**src/rtl/decode_stage.sv**
```systemverilog
// decode_stage: registered, flow-controlled RV32I/M decode stage.
// Buffers fetched {instr, pc} pairs in a circular queue. It decodes the queue
// head into a control bundle and registers that bundle behind a valid/ready
// handshake. A one-cycle bubble is inserted on a load-use hazard, and flush
// drops all queued and registered work. Illegal encodings are flagged.
// Ports:
//   clk_i, rst_n_i              clock, asynchronous active-low reset
//   fetch_valid_i/ready_o       fetch handshake; fetch_instr_i, fetch_pc_i payload
//   flush_i                     kill queued and registered instructions
//   ex_ready_i / ex_valid_o     execute handshake; ex_pc_o and decoded control
//   illegal_o                   registered instruction is an illegal encoding
//   iq_count_o                  queue occupancy
module decode_stage #(
    parameter int IQ_DEPTH = 4,
    parameter bit EN_MEXT  = 1'b1
) (
    input  logic                      clk_i,
    input  logic                      rst_n_i,
    input  logic                      fetch_valid_i,
    output logic                      fetch_ready_o,
    input  logic [31:0]               fetch_instr_i,
    input  logic [31:0]               fetch_pc_i,
    input  logic                      flush_i,
    input  logic                      ex_ready_i,
    output logic                      ex_valid_o,
    output logic [31:0]               ex_pc_o,
    output logic                      br_sig_o,
    output logic [2:0]                br_op_o,
    output logic [2:0]                lsu_op_o,
    output logic [4:0]                alu_op_o,
    output logic [1:0]                data_origin_o,
    output logic [1:0]                data_dest_o,
    output logic [31:0]               imm_o,
    output logic [4:0]                reg_addr1_o,
    output logic [4:0]                reg_addr2_o,
    output logic [4:0]                reg_wr_addr_o,
    output logic                      reg_wr_sig_o,
    output logic                      mem_wr_sig_o,
    output logic                      illegal_o,
    output logic [$clog2(IQ_DEPTH):0] iq_count_o
);

    localparam logic [6:0] OPC_LUI      = 7'b0110111;
    localparam logic [6:0] OPC_AUIPC    = 7'b0010111;
    localparam logic [6:0] OPC_JAL      = 7'b1101111;
    localparam logic [6:0] OPC_JALR     = 7'b1100111;
    localparam logic [6:0] OPC_BRANCH   = 7'b1100011;
    localparam logic [6:0] OPC_LOAD     = 7'b0000011;
    localparam logic [6:0] OPC_STORE    = 7'b0100011;
    localparam logic [6:0] OPC_OP_IMM   = 7'b0010011;
    localparam logic [6:0] OPC_OP       = 7'b0110011;
    localparam logic [6:0] OPC_MISC_MEM = 7'b0001111;
    localparam logic [6:0] OPC_SYSTEM   = 7'b1110011;

    localparam logic [6:0] F7_BASE = 7'b0000000;
    localparam logic [6:0] F7_ALT  = 7'b0100000;
    localparam logic [6:0] F7_MEXT = 7'b0000001;

    // M-extension ops are ALU_MUL + funct3 (MUL..REMU map to 10..17).
    localparam logic [4:0] ALU_ADD  = 5'd0;
    localparam logic [4:0] ALU_SUB  = 5'd1;
    localparam logic [4:0] ALU_SLL  = 5'd2;
    localparam logic [4:0] ALU_SLT  = 5'd3;
    localparam logic [4:0] ALU_SLTU = 5'd4;
    localparam logic [4:0] ALU_XOR  = 5'd5;
    localparam logic [4:0] ALU_SRL  = 5'd6;
    localparam logic [4:0] ALU_SRA  = 5'd7;
    localparam logic [4:0] ALU_OR   = 5'd8;
    localparam logic [4:0] ALU_AND  = 5'd9;
    localparam logic [4:0] ALU_MUL  = 5'd10;

    // Conditional branches reuse funct3 as br_op; 2 and 3 are free for jumps.
    localparam logic [2:0] BR_JAL  = 3'd2;
    localparam logic [2:0] BR_JALR = 3'd3;

    localparam logic [1:0] ORIG_RR = 2'd0;  // rs1, rs2
    localparam logic [1:0] ORIG_RI = 2'd1;  // rs1, imm
    localparam logic [1:0] ORIG_PI = 2'd2;  // pc, imm

    localparam logic [1:0] DEST_NONE = 2'd0;
    localparam logic [1:0] DEST_ALU  = 2'd1;
    localparam logic [1:0] DEST_MEM  = 2'd2;
    localparam logic [1:0] DEST_LINK = 2'd3;  // rd <= pc + 4

    localparam int PTR_W = $clog2(IQ_DEPTH);
    localparam int CNT_W = PTR_W + 1;
    localparam logic [CNT_W-1:0] CNT_FULL = CNT_W'(IQ_DEPTH);

    typedef struct packed {
        logic        br_sig;
        logic [2:0]  br_op;
        logic [2:0]  lsu_op;
        logic [4:0]  alu_op;
        logic [1:0]  origin;
        logic [1:0]  dest;
        logic [31:0] imm;
        logic [4:0]  rs1;
        logic [4:0]  rs2;
        logic [4:0]  rd;
        logic        reg_wr;
        logic        mem_wr;
        logic        illegal;
    } ctrl_t;

    logic [31:0]      iq_instr [IQ_DEPTH];
    logic [31:0]      iq_pc    [IQ_DEPTH];
    logic [PTR_W-1:0] wr_ptr, rd_ptr;
    logic [CNT_W-1:0] count;
    logic [4:0]       ld_rd;
    ctrl_t            ctrl_q, dec;
    logic             push, pop, advance, empty, hazard;
    logic             use_rs1, use_rs2, is_load, legal;

    logic [31:0] head;
    logic [6:0]  opcode, f7;
    logic [2:0]  f3;
    logic [4:0]  rs1, rs2, rd;

    assign head   = iq_instr[rd_ptr];
    assign opcode = head[6:0];
    assign rd     = head[11:7];
    assign f3     = head[14:12];
    assign rs1    = head[19:15];
    assign rs2    = head[24:20];
    assign f7     = head[31:25];

    function automatic logic [4:0] base_alu(input logic [2:0] funct3);
        case (funct3)
            3'd0:    base_alu = ALU_ADD;
            3'd1:    base_alu = ALU_SLL;
            3'd2:    base_alu = ALU_SLT;
            3'd3:    base_alu = ALU_SLTU;
            3'd4:    base_alu = ALU_XOR;
            3'd5:    base_alu = ALU_SRL;
            3'd6:    base_alu = ALU_OR;
            default: base_alu = ALU_AND;
        endcase
    endfunction

    always_comb begin
        // NOTE: every output of this block gets a default first, so no path can infer a latch.
        dec     = '0;
        use_rs1 = 1'b0;
        use_rs2 = 1'b0;
        is_load = 1'b0;
        legal   = 1'b1;
        case (opcode)
            OPC_LUI: begin
                dec.origin = ORIG_RI;  // x0 + imm
                dec.dest   = DEST_ALU;
                dec.imm    = {head[31:12], 12'b0};
                dec.reg_wr = 1'b1;
            end
            OPC_AUIPC: begin
                dec.origin = ORIG_PI;
                dec.dest   = DEST_ALU;
                dec.imm    = {head[31:12], 12'b0};
                dec.reg_wr = 1'b1;
            end
            OPC_JAL: begin
                dec.br_sig = 1'b1;
                dec.br_op  = BR_JAL;
                dec.origin = ORIG_PI;
                dec.dest   = DEST_LINK;
                dec.imm    = {{11{head[31]}}, head[31], head[19:12], head[20], head[30:21], 1'b0};
                dec.reg_wr = 1'b1;
            end
            OPC_JALR: begin
                legal      = (f3 == 3'd0);
                use_rs1    = 1'b1;
                dec.br_sig = 1'b1;
                dec.br_op  = BR_JALR;
                dec.origin = ORIG_RI;
                dec.dest   = DEST_LINK;
                dec.imm    = {{20{head[31]}}, head[31:20]};
                dec.reg_wr = 1'b1;
            end
            OPC_BRANCH: begin
                legal      = (f3 != 3'd2) && (f3 != 3'd3);
                use_rs1    = 1'b1;
                use_rs2    = 1'b1;
                dec.br_sig = 1'b1;
                dec.br_op  = f3;
                dec.origin = ORIG_RR;
                dec.dest   = DEST_NONE;
                dec.imm    = {{19{head[31]}}, head[31], head[7], head[30:25], head[11:8], 1'b0};
            end
            OPC_LOAD: begin
                legal      = f3 inside {3'd0, 3'd1, 3'd2, 3'd4, 3'd5};
                use_rs1    = 1'b1;
                is_load    = 1'b1;
                dec.lsu_op = f3;
                dec.origin = ORIG_RI;
                dec.dest   = DEST_MEM;
                dec.imm    = {{20{head[31]}}, head[31:20]};
                dec.reg_wr = 1'b1;
            end
            OPC_STORE: begin
                legal      = f3 inside {3'd0, 3'd1, 3'd2};
                use_rs1    = 1'b1;
                use_rs2    = 1'b1;
                dec.lsu_op = f3;
                dec.origin = ORIG_RI;
                dec.dest   = DEST_NONE;
                dec.imm    = {{20{head[31]}}, head[31:25], head[11:7]};
                dec.mem_wr = 1'b1;
            end
            OPC_OP_IMM: begin
                use_rs1    = 1'b1;
                dec.alu_op = base_alu(f3);
                dec.origin = ORIG_RI;
                dec.dest   = DEST_ALU;
                dec.imm    = {{20{head[31]}}, head[31:20]};
                dec.reg_wr = 1'b1;
                // Shift amounts occupy imm[4:0]; the upper bits carry funct7.
                if (f3 == 3'd1) begin
                    legal   = (f7 == F7_BASE);
                    dec.imm = {27'b0, head[24:20]};
                end else if (f3 == 3'd5) begin
                    dec.imm = {27'b0, head[24:20]};
                    if (f7 == F7_ALT) dec.alu_op = ALU_SRA;
                    else              legal      = (f7 == F7_BASE);
                end
            end
            OPC_OP: begin
                use_rs1    = 1'b1;
                use_rs2    = 1'b1;
                dec.origin = ORIG_RR;
                dec.dest   = DEST_ALU;
                dec.reg_wr = 1'b1;
                if (f7 == F7_BASE)                     dec.alu_op = base_alu(f3);
                else if (f7 == F7_ALT && f3 == 3'd0)   dec.alu_op = ALU_SUB;
                else if (f7 == F7_ALT && f3 == 3'd5)   dec.alu_op = ALU_SRA;
                else if (f7 == F7_MEXT && EN_MEXT)     dec.alu_op = ALU_MUL + 5'(f3);
                else                                   legal      = 1'b0;
            end
            OPC_MISC_MEM, OPC_SYSTEM: begin
                // Legal no-ops: the all-zero bundle.
            end
            default: legal = 1'b0;
        endcase
        dec.rs1 = use_rs1 ? rs1 : 5'd0;
        dec.rs2 = use_rs2 ? rs2 : 5'd0;
        dec.rd  = dec.reg_wr ? rd : 5'd0;
        if (!legal) begin
            dec         = '0;
            dec.illegal = 1'b1;
        end
    end

    assign empty         = (count == '0);
    assign fetch_ready_o = (count != CNT_FULL) && !flush_i;
    assign push          = fetch_valid_i && fetch_ready_o;
    assign advance       = !ex_valid_o || ex_ready_i;
    assign hazard        = !empty && (ld_rd != 5'd0) &&
                           ((use_rs1 && rs1 == ld_rd) || (use_rs2 && rs2 == ld_rd));
    assign pop           = advance && !empty && !hazard && !flush_i;

    always_ff @(posedge clk_i or negedge rst_n_i) begin
        // NOTE: registered state uses non-blocking assignments so every flop samples pre-edge values.
        if (!rst_n_i) begin
            wr_ptr <= '0;
            rd_ptr <= '0;
            count  <= '0;
        end else if (flush_i) begin
            wr_ptr <= '0;
            rd_ptr <= '0;
            count  <= '0;
        end else begin
            if (push) wr_ptr <= wr_ptr + 1'b1;
            if (pop)  rd_ptr <= rd_ptr + 1'b1;
            case ({push, pop})
                2'b10:   count <= count + 1'b1;
                2'b01:   count <= count - 1'b1;
                default: count <= count;
            endcase
        end
    end

    // NOTE: queue storage has no reset; count and pointers alone decide which entries are valid.
    always_ff @(posedge clk_i) begin
        if (push) begin
            iq_instr[wr_ptr] <= fetch_instr_i;
            iq_pc[wr_ptr]    <= fetch_pc_i;
        end
    end

    always_ff @(posedge clk_i or negedge rst_n_i) begin
        if (!rst_n_i) begin
            ex_valid_o <= 1'b0;
            ex_pc_o    <= '0;
            ctrl_q     <= '0;
            ld_rd      <= '0;
        end else if (flush_i) begin
            ex_valid_o <= 1'b0;
            ld_rd      <= '0;
        end else if (advance) begin
            if (pop) begin
                ex_valid_o <= 1'b1;
                ex_pc_o    <= iq_pc[rd_ptr];
                ctrl_q     <= dec;
                ld_rd      <= (is_load && legal) ? rd : 5'd0;
            end else begin
                // Bubble: either nothing to issue or a load-use stall. The
                // stalled head issues on the next advance, so the hazard clears.
                ex_valid_o <= 1'b0;
                if (hazard) ld_rd <= '0;
            end
        end
    end

    assign br_sig_o      = ctrl_q.br_sig;
    assign br_op_o       = ctrl_q.br_op;
    assign lsu_op_o      = ctrl_q.lsu_op;
    assign alu_op_o      = ctrl_q.alu_op;
    assign data_origin_o = ctrl_q.origin;
    assign data_dest_o   = ctrl_q.dest;
    assign imm_o         = ctrl_q.imm;
    assign reg_addr1_o   = ctrl_q.rs1;
    assign reg_addr2_o   = ctrl_q.rs2;
    assign reg_wr_addr_o = ctrl_q.rd;
    assign reg_wr_sig_o  = ctrl_q.reg_wr;
    assign mem_wr_sig_o  = ctrl_q.mem_wr;
    assign illegal_o     = ctrl_q.illegal;
    assign iq_count_o    = count;

endmodule

```
**config.mk**
```make
export PLATFORM = asap7
export DESIGN_NAME = decode_stage
export DESIGN_NICKNAME = d
export VERILOG_FILES = /design/src/rtl/decode_stage.sv
export SDC_FILE = /design/constraint.sdc
export NUM_CORES = 1
export LEC_CHECK = 0
export BUFFER_PORTS_ARGS = -buffer_cell BUFx2_ASAP7_75t_R
export CAP_MARGIN = 40
export CELL_PAD_IN_SITES_DETAIL_PLACEMENT = 0
export CELL_PAD_IN_SITES_GLOBAL_PLACEMENT = 1
export CORE_MARGIN = 1
export CORE_UTILIZATION = 45
export CORNER = TC
export CTS_CLUSTER_SIZE = 25
export DETAILED_ROUTE_END_ITERATION = 8
export MAX_ROUTING_LAYER = M5
export PLACE_DENSITY = 0.84
export SYNTH_ARGS = -nofsm -noshare
export SYNTH_HDL_FRONTEND = slang
export SYNTH_SLANG_ARGS = --single-unit
```
**constraint.sdc**
```tcl
# times in ps, capacitances in fF
create_clock -name clk_i -period 840 [get_ports clk_i]
set_input_delay 84 -clock clk_i [delete_from_list [all_inputs] [get_ports clk_i]]
set_output_delay 84 -clock clk_i [all_outputs]
set_load 3 [all_outputs]
```
Word-level counts from Yosys, hierarchy flattened
Memory sizes are Yosys's and may differ from the RTL's. A register that Yosys moved wholly into a read port is not among the register bits.
Index checks and enable logic that the tools add are counted.
- $add $sub $neg: 5
- equal/unequal tests: 26
- muxes and demuxes: 48
- bitwise gates (word level): 1
- reductions and logical operators: 41
- operators with widths (operator ; number):
    one-hot mux 32 bit (6 select lines) ; 1
    two-way mux 5 bit ; 15
    two-way mux 66 bit ; 1
    two-way mux 32 bit ; 2
    one-hot mux 4 bit (7 select lines) ; 2
    equality test 7 x 6 -> 1 bit, second input constant ; 4
    equality test 7 bit, second input constant ; 4
    two-way mux 1 bit ; 17
    equality test 7 x 5 -> 1 bit, second input constant ; 2
    logical AND 1 bit ; 13
    one-hot mux 4 bit (3 select lines) ; 1
    equality test 5 bit ; 2
    one-hot mux 5 bit (2 select lines) ; 1
    nonzero test 5 bit ; 2
    equality test 3 bit, second input constant ; 3
    nonzero test 3 bit ; 3
    two-way mux 2 bit ; 4
    OR reduction 2 bit ; 4
    equality test 7 x 1 -> 1 bit, second input constant ; 1
    equality test 7 x 2 -> 1 bit, second input constant ; 1
    equality test 7 x 4 -> 1 bit, second input constant ; 1
    logical NOT 7 bit ; 1
    one-hot mux 1 bit (7 select lines) ; 1
    OR reduction 7 bit ; 1
    22 further kinds ; 34
- register bits: 79
- RAM bits: 256
- input port bits: 69
- output and inout port bits: 103
- word-level logic and storage cells: 141
- memories: 2
- memories (name ; words ; bits a word ; rd ports ; clocked after Yosys merged registers in ; write ports ; RTL line ; text):
    iq_instr ; 4 ; 32 ; 1 ; 0 ; 1 ; 105 ; logic [31:0] iq_instr [IQ_DEPTH];
    iq_pc ; 4 ; 32 ; 1 ; 1 ; 1 ; 106 ; logic [31:0] iq_pc [IQ_DEPTH];

Longest topological paths before layout
Gate-level depths: netlist of run 1.
An unclocked memory read counts as a cell.
- word-level depth: 13
- gate-level depth with buffers: 15
- depth with buffers taken out: 10

Least setup slack after synthesis of run 1
No wires, ideal clock.
- kind: register to register
- start point: reg rd_ptr[0]
- end point: reg ctrl_q, in the netlist reg_wr_addr_o[0]
- library setup time: 27.8 ps
- data arrival time: 465.9 ps
- required time: 812.2 ps
- slack: 346.3 ps
- cell stages (with the launch flop): 15
- buffers on the path: 4
- period minus slack after synthesis: 493.7 ps
- cell sequence: DFFASRHQNx1 -> INVx1 -> BUFx3 -> AOI211x1 -> OR4x1 -> OR2x2 -> BUFx6f -> OR3x2 -> OA222x2 -> AND5x1 -> OR2x2 -> BUFx12f -> AO21x1 -> BUFx6f -> OAI22x1
- word-level cells in the longest chain between the ends: 11
- elaborated cells between the ends (all ways): 54
- classes of those cells: eq/ne (21); mux (13); reduce/logical (19); memory (1)
- RTL lines (element ; RTL line ; text):
    start: declaration ; 107 ; logic [PTR_W-1:0] wr_ptr, rd_ptr;
    start signal: assignment ; 271 ; if (pop) rd_ptr <= rd_ptr + 1'b1;
    memory (4 x 32 bit) (*) ; - ;
    equality test 7 x 6 -> 1 bit, or another cell as far along ; 147 ; case (opcode)
    OR reduction 6 bit (no line) / OR reduction 3 bit (equally long branches) ; - ;
    two-way mux 1 bit ; 147 ;
    logical AND 1 bit ; 256 ; ((use_rs1 && rs1 == ld_rd) || (use_rs2 && rs2 == ld_rd));
    logical OR 1 bit ; 256 ;
    logical AND 1 bit ; 255 ; assign hazard = !empty && (ld_rd != 5'd0) &&
    logical NOT 1 bit ; 257 ; assign pop = advance && !empty && !hazard && !flush_i;
    logical AND 1 bit (2 in a row) ; 257 ;
    AND reduction 3 bit (no line) ; - ;
    end signal: assignment ; 292 ; ctrl_q <= '0;
    end signal: assignment ; 301 ; ctrl_q <= dec;
    end: declaration ; 110 ; ctrl_t ctrl_q, dec;
Every way passes the cells marked *; elsewhere a longest branch is shown, timed or not.
A chain may end at the register's enable or synchronous reset.

Final worst setup path of run 1
- start point: reg rd_ptr[0]
- end point: reg ctrl_q, in the netlist reg_addr2_o[1]
The elaborated chain is that of the path after synthesis.

==> impl_results.md, run 1 <==
* Status: completed
* Clock Tree Buf Depth at 3
* Htree depth at 1
* Final wirelength at 5.11 mm
* # diodes at 0
* Arrival time at the worst endpoint at 741 ps
* Synth cell count leaders: 362 x AO21x1, 281 x NOR2x1, 256 x DFFHQNx1
* Initial Utilization at 45.6%
* Multi-input gate area at 113 sq um
* Max Cap Viol at 0
* Hpwl dp at 3.31 mm
* CTS clk-pin slew, worst paths at 18 ps
* Post-cts gate resize count at 0
* Total number of vias at 16100
* Synth Warn # at 1
* Worst setup margin at 184 ps
* Most area-consuming cells after synthesis: DFFHQNx1 30%, DFFASRHQNx1 17%, AO21x1 13%, NOR2x1 9.9%, AND2x2 4.1%
* Share of layout cells above drive strength 1 at 25.4%
* Average routed wire per standard cell at 2.30 microns
* Peak VDD IR at 0.00221 V
* Share of the synthesized area in the top cell type at 30.2%
* Crit path launch type: flop
* Iter 0 DRT Violations at 328
* Post-Syn Area per Cell at 0.135 sq um
* Fmax at 1520 MHz
* Fillers at 2670
* Final hold vios at 0
* P&R area growth vs syn at 9.74%
* PwrDens at 7110 mW/mm^2
* Setup_tns at 0 ps
* GRT overflow at 0
* Final slew viol count at 0
* WL M3 at 2.37 mm
* RSZ-0062 raised after global routing: no
* Gp weighted congestion at 0.639
* Wl on M2 at 2.05 mm
* Crit Path Category: flop to flop
* Num CTS Buffers at 22
* Drt pass-1 iters at 6
* Static leakage at 216 nW
* Hold Path Depth at 2
* Worst-path maximum fanout at 165
* Hold path endpoint: rd_ptr[1]
* Final setup vio count at 0
* Site row count at 86
* First-pass GRT wire length at 7.88 mm
* Die area at 648 sq um
* Core area at 543 sq um
* Syn Std Cell Area at 247 sq um
* Worst flop-to-flop path endpoint: reg_addr2_o[1]
* Worst Setup End Kind: flop
* Sequential element share of the synthesized area at 47.2%
* Async SR Flop Fraction at 30.2%
* Latest clock arrival within the worst-skew pair at 97 ps
* Number of global-route vias before repair at 14800
* DRC at 0
* Worst Skew at 11.5 ps
* Die Y at 25.5 microns
* Detail Route Antenna Nets at 0
* Main synth FF type: DFFHQNx1
* FF-to-FF setup slack at 184 ps
* CP required at 925 ps
* Min-delay src: flush_i
* Overall routing resource usage at 12.2%
* Dpl ws at 225 ps
* Final net count at 2100
* Reg area at 117 sq um
* Vias per inst at 7.25
* Pin count of the biggest net entering global routing at 166
* Max-slew headroom at 17.0%
* Final Total Pwr at 1.93 mW
* Die width at 25.5 microns
* Largest area contributor in the netlist: DFFHQNx1
* Count leader, synth: AO21x1
* Fin crit share at 78.1%
* Worst Max-Slew Pin Slew at 266 ps
* Distinct cells, synth at 39
* TritonCTS clock tree: done
* Post-synthesis register bit count at 367
* Worst Hold Class: input pin to flop
* Sinks on Clock Net at 367
* M4 Wirelength at 487 microns
* Fin area at 272 sq um
* Reg2reg path depth at 11
* Port bufs at 171
* CTS Root Cell: BUFx8
* Cells after Synth at 1833
* Uppermost layer routed: M5
* FF-to-FF Start: rd_ptr[0]
* Io pins at 172
* Placement Cell Area at 262 sq um
* Minimum clock period at 656 ps
cell usage in the layout (no fill, tap or decap), types with 7 or more instances in the layout:
master and n:
AND2x2 116, AND3x1 34, AO211x2 8, AO21x1 362
AO221x1 8, AO22x1 19, AOI21x1 44, BUFx16f 19
BUFx2 177, BUFx3 7, DFFASRHQNx1 111, DFFHQNx1 256
INVx1 156, NAND2x1 53, NOR2x1 281, OA211x2 76
OA21x2 9, OAI21x1 14, OAI22x1 17, OR2x2 59
OR3x1 31, OR4x1 11, TIEHIx1 111, XNOR2x2 9
layer usage:
layer  global-route usage, %  vias up
M3                      18.4      810
M6                         -        0
M5                      2.38        0
M1                         -     6351
M7                         -        -
M2                      22.5     8787
M4                      2.60      146
registers in the layout, summed over array words and instances (netlist names), 3 cells and up:
register and cells:
alu_op_o 5, br_op_o 3, ex_pc_o 32, imm_o 32, iq_count_o 3, iq_instr 128
iq_pc 128, ld_rd 5, lsu_op_o 3, reg_addr1_o 5, reg_addr2_o 5, reg_wr_addr_o 5
repair_timing:
action                                 4_1_cts  5_1_grt
hold buffers                                 2        0
setup buffers                                0        0
endpoints found under the hold margin        9        0
per-stage QoR:
step | hold slack (ps) | util, % | instances
floorplan | 54.8 | - | 1943
global placement | 57.1 | 48.1 | 2175
detailed placement | 57.2 | 48.2 | 2176
CTS | 5.81 | 49.9 | 2218
global route | 6.36 | 50.0 | 2219
finish | 10.3 | 50.0 | 2219
logic make-up (layout without fill, tap and decap cells):
family | count (synthesis) | count (layout) | synth area share (%)
AND/OR/NAND/NOR | 598 | 598 | 21.5
AO/OA/AOI/OAI | 570 | 570 | 23.5
flip-flops | 367 | 367 | 47.2
buffers and inverters | 283 | 387 | 6.96
XOR/XNOR | 14 | 14 | 0.907
other | 1 | 111 | 0.0177
worst max-delay path by stage:
stage / from / endpoint / slack (ps)
3_5_place_dp: rd_ptr[0] / reg_addr2_o[2] / 225
3_3_place_gp: rd_ptr[0] / reg_addr2_o[3] / 235
4_1_cts: rd_ptr[0] / imm_o[20] / 216
6_report: rd_ptr[0] / reg_addr2_o[1] / 184
2_1_floorplan: rd_ptr[0] / reg_wr_addr_o[0] / 346
5_1_grt: rd_ptr[0] / imm_o[4] / 187
critical path, cell delays in order (launching register included):
cell and delay, ps:
DFFASRHQNx1 70, BUFx10 58, OR2x2 56, OAI21x1 11, AO21x1 35, XOR2x2 39
AND5x1 39, AO32x1 30, AO21x2 72, NOR2x1 78, AND2x2 46, AO22x1 28
cell type report:
cell class | instances | share of cell area [%]
tap | 172 | 1.85
multi-input combinational | 1182 | 41.8
clock buffer | 33 | 2.94
inverter | 158 | 2.56
sequential | 367 | 43.0
tie | 111 | 1.79
timing repair buffer | 189 | 5.66
clock inverter | 7 | 0.440
report_power, final:
group,switching (mW),leakage (nW),internal [mW]
logic,0.345,127,0.355
registers,0.109,75.8,0.733
clock network,0.188,13.3,0.202
No activity file was read; power rests on OpenSTA's default activity.
==> run 2, diff against run 1 <==
==> constraint.sdc (replaced) <==
# times in ps, capacitances in fF
create_clock -name clk_i -period 620 [get_ports clk_i]
set_input_delay 62 -clock clk_i [delete_from_list [all_inputs] [get_ports clk_i]]
set_output_delay 62 -clock clk_i [all_outputs]
set_load 3 [all_outputs]
==> run 2 against run 1 <==
Critical path depth decreased by 1. Worst hold slack got worse by 7.0 ps. Sequential share of layout area down 0.92 points. Register-to-register slack got worse by 140 ps. Clock-buffer cell count is the same. Largest power group unchanged.
==> impl_results.md, run 2 (synthesis results as in run 1) <==
* Number of global-route vias before repair at 14900 (+0.80%)
* WL M3 at 2.41 mm (+1.5%)
* CTS Root Cell: BUFx8
* Worst flop-to-flop path endpoint: reg_wr_addr_o[3]
* Core area at 543 sq um (unchanged)
* Io pins at 172 (unchanged)
* Reg2reg path depth at 10 (-1)
* Crit path launch type: flop
* Switching Share at 32.7% (-0.56 points)
* Fmax at 1740 MHz (+14%)
* Max Cap Viol at 0 (unchanged)
* RSZ-0062 raised after global routing: no
* Final net count at 2176 (+3.6%)
* Share of layout cells above drive strength 1 at 28.0% (+2.6 points)
* P&R area growth vs syn at 12.1%
* Port bufs at 171 (unchanged)
* Latest clock arrival within the worst-skew pair at 93 ps (-4 ps)
* CTS clk-pin slew, worst paths at 17 ps (about the same)
* First-pass GRT wire length at 7.93 mm (+0.62%)
* P_sw at 866 uW (+35%)
* Crit Path Category: flop to flop
* Site row count at 86 (unchanged)
* Multi-input gate area at 113 sq um (unchanged)
* Htree depth at 1 (unchanged)
* Reg area at 117 sq um (unchanged)
* Worst setup margin at 44.1 ps (-140 ps)
* Commonest non-fill, non-tap cell in the layout: AO21x1
* Cell Count, Final, Fillers Out at 2293 (+3.3%)
* Initial Utilization at 45.6% (unchanged)
* Worst Max-Slew Pin Slew at 231 ps (-34.6 ps)
* Final slew viol count at 0 (unchanged)
* Worst-path maximum fanout at 45 (-73%)
* Final setup vio count at 0 (unchanged)
* Pin count of the biggest net entering global routing at 112 (-33%)
* Vias per inst at 7.14 (-1.5%)
* Average routed wire per standard cell at 2.23 microns (-3.3%)
* PwrDens at 9560 mW/mm^2 (+34%)
* Drt pass-1 iters at 4 (-2)
* Setup_tns at 0 ps (unchanged)
* Detail Route Antenna Nets at 0 (unchanged)
* Clk pwr share at 20.8% (+0.6 points)
* Biggest regs: iq_instr x128, iq_pc x128
* Placed insts at 2187 (+0.51%)
* Fillers at 2776 (+4.0%)
* Worst Hold Class: input pin to async pin
* # diodes at 0 (unchanged)
* Dpl ws at 58.4 ps (-167 ps)
* Worst Setup End Kind: flop
* Static leakage at 223 nW (+3.1%)
* Reg power frac at 43.0% (-0.6 points)
* Post-CTS setup buffer count at 0 (unchanged)
* Arrival time at the worst endpoint at 639 ps (-102 ps)
* First element of the critical path: rd_ptr[0]
* CP required at 683 ps (-242 ps)
* Overall routing resource usage at 12.2% (about the same)
* Final hold vios at 0 (unchanged)
* Die Y at 25.5 microns (unchanged)
* Die width at 25.5 microns (unchanged)
* GRT overflow at 0 (unchanged)
* Hpwl dp at 3.39 mm (+2.6%)
* Max-slew headroom at 27.8% (+11 points)
* DRC at 0 (unchanged)
* Final wirelength at 5.11 mm (about the same)
* Sinks on Clock Net at 367 (unchanged)
* Peak VDD IR at 0.00363 V (+64%)
* FF-to-FF Start: rd_ptr[0]
* Gp weighted congestion at 0.659 (+3.3%)
* Worst setup path endpoint: reg_wr_addr_o[3]
* Worst Skew at 10.8 ps (-0.762 ps)
* Fin crit share at 92.9% (+15 points)
* Internal power at 1.79 mW (+38%)
* Comb power frac at 36.2% (about the same)
* M4 Wirelength at 423 microns (-13%)
* Clock Tree Buf Depth at 3 (unchanged)
* TritonCTS clock tree: done
* Total number of vias at 16400 (+1.7%)
* Minimum clock period at 576 ps (-80.3 ps)
* Wl on M2 at 2.14 mm (+4.5%)
* Iter 0 DRT Violations at 310 (-5.5%)
* Commonest cells after routing, fill and taps aside: 362 x AO21x1, 281 x NOR2x1, 256 x DFFHQNx1, 239 x BUFx2, 156 x INVx1
* Final Total Pwr at 2.65 mW (+37%)
* FF-to-FF setup slack at 44 ps (-140 ps)
* Status: completed
* Num CTS Buffers at 21 (-4.5%)
* Die area at 648 sq um (unchanged)
## run 2: what timing repair did
| item | 4_1_cts | 5_1_grt |
|---|---|---|
| hold buffers | 66 | 1 |
| endpoints found under the hold margin | 256 | 43 |
| gates resized for setup | 0 | 0 |
## run 2: worst max-delay path, cell delays in order (launching register included)
cell and delay, ps:
DFFASRHQNx1 89, BUFx6f 39, OA211x2 58, OR4x1 38, OR4x1 48, OR2x2 35, OR4x1 42, AND5x1 35
OR2x2 49, AO21x1 55, OAI22x1 27
## run 2: area by class of cell
type	instances	share of cell area (%)
flip-flops and latches	367	42.1
tie cells	111	1.75
clock inverters	4	0.147
multi-input cells	1182	40.9
clock buffers	33	3.20
inverters	158	2.51
well taps	172	1.81
repair buffers	266	7.62
## run 2: worst min path at each step
stage	start	end	slack (ps)
final	rst_n_i	imm_o[24]	3
after global routing	rst_n_i	imm_o[24]	4
after CTS	fetch_pc_i[3]	iq_pc[3][3]	6
after detailed placement	lsu_op_o[2]	lsu_op_o[2]	58
after global placement	data_origin_o[0]	data_origin_o[0]	58
after floorplan	rst_n_i	alu_op_o[0]	41
## run 2: through the flow
stage	hold WS (ps)	instance area (sq um)	utilization (%)
after detailed placement	57.9	262	48.3
after floorplan	40.8	252	-
after global placement	57.7	262	48.3
final	3.26	278	51.1
after CTS	6.49	277	50.9
after global routing	4.21	278	51.1
## run 2: power groups by stage
| stage | Clock (mW) | Sequential [mW] | Combinational, mW |
|---|---|---|---|
| floorplan | 0 | 1.15 | 0.822 |
| detailed placement | 0 | 1.16 | 0.950 |
| finish | 0.552 | 1.14 | 0.959 |
| global placement | 0 | 1.16 | 0.941 |
| global route | 0.577 | 1.15 | 1.01 |
| CTS | 0.558 | 1.14 | 0.960 |
## run 2: layer usage
metal,vias up,share of wire [%],GRT usage (%)
M1,6501,-,-
M2,8972,42,23.5
M3,784,47,18.7
M4,116,8.3,1.82
M5,0,2.6,1.77
M6,0,0,-
M7,-,0,-
==> run 3, diff against run 2 <==
==> config.mk (replaced) <==
export PLATFORM = asap7
export DESIGN_NAME = decode_stage
export DESIGN_NICKNAME = d
export VERILOG_FILES = /design/src/rtl/decode_stage.sv
export SDC_FILE = /design/constraint.sdc
export NUM_CORES = 1
export LEC_CHECK = 0
export BUFFER_PORTS_ARGS = -buffer_cell BUFx2_ASAP7_75t_R
export CAP_MARGIN = 40
export CELL_PAD_IN_SITES_DETAIL_PLACEMENT = 1
export CELL_PAD_IN_SITES_GLOBAL_PLACEMENT = 2
export CORE_MARGIN = 1
export CORE_UTILIZATION = 40
export CORNER = TC
export CTS_CLUSTER_SIZE = 25
export DETAILED_ROUTE_END_ITERATION = 8
export MAX_ROUTING_LAYER = M5
export PLACE_DENSITY = 0.88
export SYNTH_ARGS = -nofsm -noshare
export SYNTH_HDL_FRONTEND = slang
export SYNTH_SLANG_ARGS = --single-unit
==> run 3 against run 2 <==
Setup slack got worse by 8.5 ps. Total power fell by 0.77%. Sequential share of layout area fell by 0.062 points. Via count rose by 1.1%. Combinational power rose by 0.8%. First-iteration DRC count fell by 2.6%. Sequential power barely moved. Cell count rose by 0.61%. Cell area rose by 0.15%. Critical path depth did not move. Highest routed layer unchanged. Die area rose by 11%. Sequential cell count did not move.
==> impl_results.md, run 3 (synthesis results as in run 1) <==
* Status: completed
* Total number of vias at 16600 (+1.1%)
* Static leakage at 225 nW (+0.76%)
* Average routed wire per standard cell at 2.44 microns (+9.7%)
* Multi-input gate area at 113 sq um (unchanged)
* CP required at 686 ps (+3 ps)
* Die Y at 26.9 microns (+5.6%)
* CTS Root Cell: BUFx8
* Worst setup margin at 35.6 ps (-8.52 ps)
* First-pass GRT wire length at 8.76 mm (+10%)
* Max Cap Viol at 0 (unchanged)
* Comb power frac at 36.7% (+0.5 points)
* Worst-path maximum fanout at 34 (-24%)
* Max-slew headroom at 29.0% (+1.2 points)
* Sinks on Clock Net at 367 (unchanged)
* Setup_tns at 0 ps (unchanged)
* Fin crit share at 94.3% (+1.4 points)
* Clk pwr share at 19.8% (-1.0 points)
* Final slew viol count at 0 (unchanged)
* Placement Cell Area at 264 sq um (+0.74%)
* Iter 0 DRT Violations at 302 (-2.6%)
* Post-CTS setup buffer count at 0 (unchanged)
* Fmax at 1710 MHz (-1.5%)
* Worst Max-Slew Pin Slew at 227 ps (-3.88 ps)
* Biggest regs: iq_instr x128, iq_pc x128
* Hpwl dp at 3.85 mm (+14%)
* Port bufs at 171 (unchanged)
* Vias per inst at 7.18 (+0.53%)
* Min Hold Slack at 5.07 ps (+1.81 ps)
* Internal power at 1.75 mW (-2.1%)
* Arrival time at the worst endpoint at 650 ps (+11 ps)
* Core area at 610 sq um (+12%)
* Worst Skew at 12.1 ps (+1.30 ps)
* Final net count at 2179 (+0.14%)
* TritonCTS clock tree: done
* Number of global-route vias before repair at 16100 (+7.8%)
* Htree depth at 1 (unchanged)
* Worst Hold Class: input pin to async pin
* P&R area growth vs syn at 12.3%
* Commonest cells after routing, fill and taps aside: 362 x AO21x1, 281 x NOR2x1, 256 x DFFHQNx1, 240 x BUFx2, 156 x INVx1
* Die area at 722 sq um (+11%)
* Detail Route Antenna Nets at 0 (unchanged)
* Fillers at 3811 (+37%)
* Final hold vios at 0 (unchanged)
* Peak VDD IR at 0.00256 V (-29%)
* Reg area at 117 sq um (unchanged)
* Overall routing resource usage at 12.1% (-0.17 points)
* DRC at 0 (unchanged)
* Crit Path Category: flop to flop
* Final setup vio count at 0 (unchanged)
* Switching Share at 33.5% (+0.87 points)
* Commonest non-fill, non-tap cell in the layout: AO21x1
* Die width at 26.9 microns (+5.6%)
* Share of layout cells above drive strength 1 at 28.1% (+0.14 points)
* RSZ-0062 raised after global routing: no
* Io pins at 172 (unchanged)
* CTS clk-pin slew, worst paths at 17 ps (about the same)
* Initial Utilization at 40.5% (-5.0 points)
* Dpl ws at 34.9 ps (-23.5 ps)
* Num CTS Buffers at 22 (+4.8%)
* Final wirelength at 5.64 mm (+10%)
* # diodes at 0 (unchanged)
* PwrDens at 9470 mW/mm^2 (-0.92%)
* P_sw at 883 uW (+1.9%)
* Reg power frac at 43.5% (+0.5 points)
* Fin area at 278 sq um (+0.15%)
* Clock Tree Buf Depth at 3 (unchanged)
* Minimum clock period at 584 ps (+8.52 ps)
* GRT overflow at 0 (unchanged)
* Gp weighted congestion at 0.604 (-8.5%)
* Crit path launch type: flop
* Drt pass-1 iters at 5 (+1)
* Site row count at 91 (+5.8%)
* Latest clock arrival within the worst-skew pair at 96 ps (+2 ps)
* Worst Setup End Kind: flop
* Final Total Pwr at 2.63 mW (-0.77%)
* Pin count of the biggest net entering global routing at 79 (-29%)
-- run 3: final timing paths --
path	start	to	slack, ps	depth (start not counted)
min	rst_n_i	ex_pc_o[1]	5	3
max in group asynchronous	rst_n_i	ex_pc_o[30]	556	3
max reg2reg	rd_ptr[0]	ld_rd[3]	36	10
max	rd_ptr[0]	ld_rd[3]	36	10
min in group clk_i	fetch_pc_i[11]	iq_pc[0][11]	9	3
min reg2reg	alu_op_o[4]	alu_op_o[4]	57	1
-- run 3: metrics by stage --
stage                     util (%)  cells
after CTS                     45.5   2307
after global placement        43.1   2196
after floorplan                  -   1943
final                         45.5   2307
after detailed placement      43.3   2200
after global routing          45.5   2307
-- run 3: worst max-delay path, stage by stage (launching register included) --
cell	delay, ps
DFFASRHQNx1	97
INVx3	76
AO211x2	57
AO221x1	50
OR4x1	40
NAND2x1	13
AO32x1	37
AO21x2	42
BUFx3	48
OR3x1	66
OAI22x1	23
-- run 3: power by group through the flow --
stage | logic, mW | registers (mW) | clock network (mW)
3_3_place_gp | 0.947 | 1.16 | 0
5_1_grt | 1.02 | 1.16 | 0.549
2_1_floorplan | 0.822 | 1.15 | 0
6_report | 0.967 | 1.15 | 0.520
4_1_cts | 0.973 | 1.15 | 0.528
3_5_place_dp | 0.963 | 1.17 | 0
-- run 3: what timing repair did --
item | in CTS | in global routing
gates resized for setup | 0 | 0
endpoints found under the hold margin | 285 | 0
endpoints found under the setup margin | 0 | 0
hold buffers | 68 | 0
-- run 3: layout make-up --
type                    instances  area share, %
clock inverters                 9          0.257
well taps                     182           1.91
tie cells                     111           1.75
repair buffers                268           7.92
inverters                     158           2.50
clock buffers                  30           2.82
multi-input cells            1182           40.8
flip-flops and latches        367           42.0
-- run 3: metal layers --
metal	up-vias	routed length, microns	global-route usage, %
M1	6509	-	-
M2	9280	2350	22.0
M3	644	2790	19.4
M4	127	356	1.71
M5	0	146	1.80
M6	0	0	-
M7	-	0	-
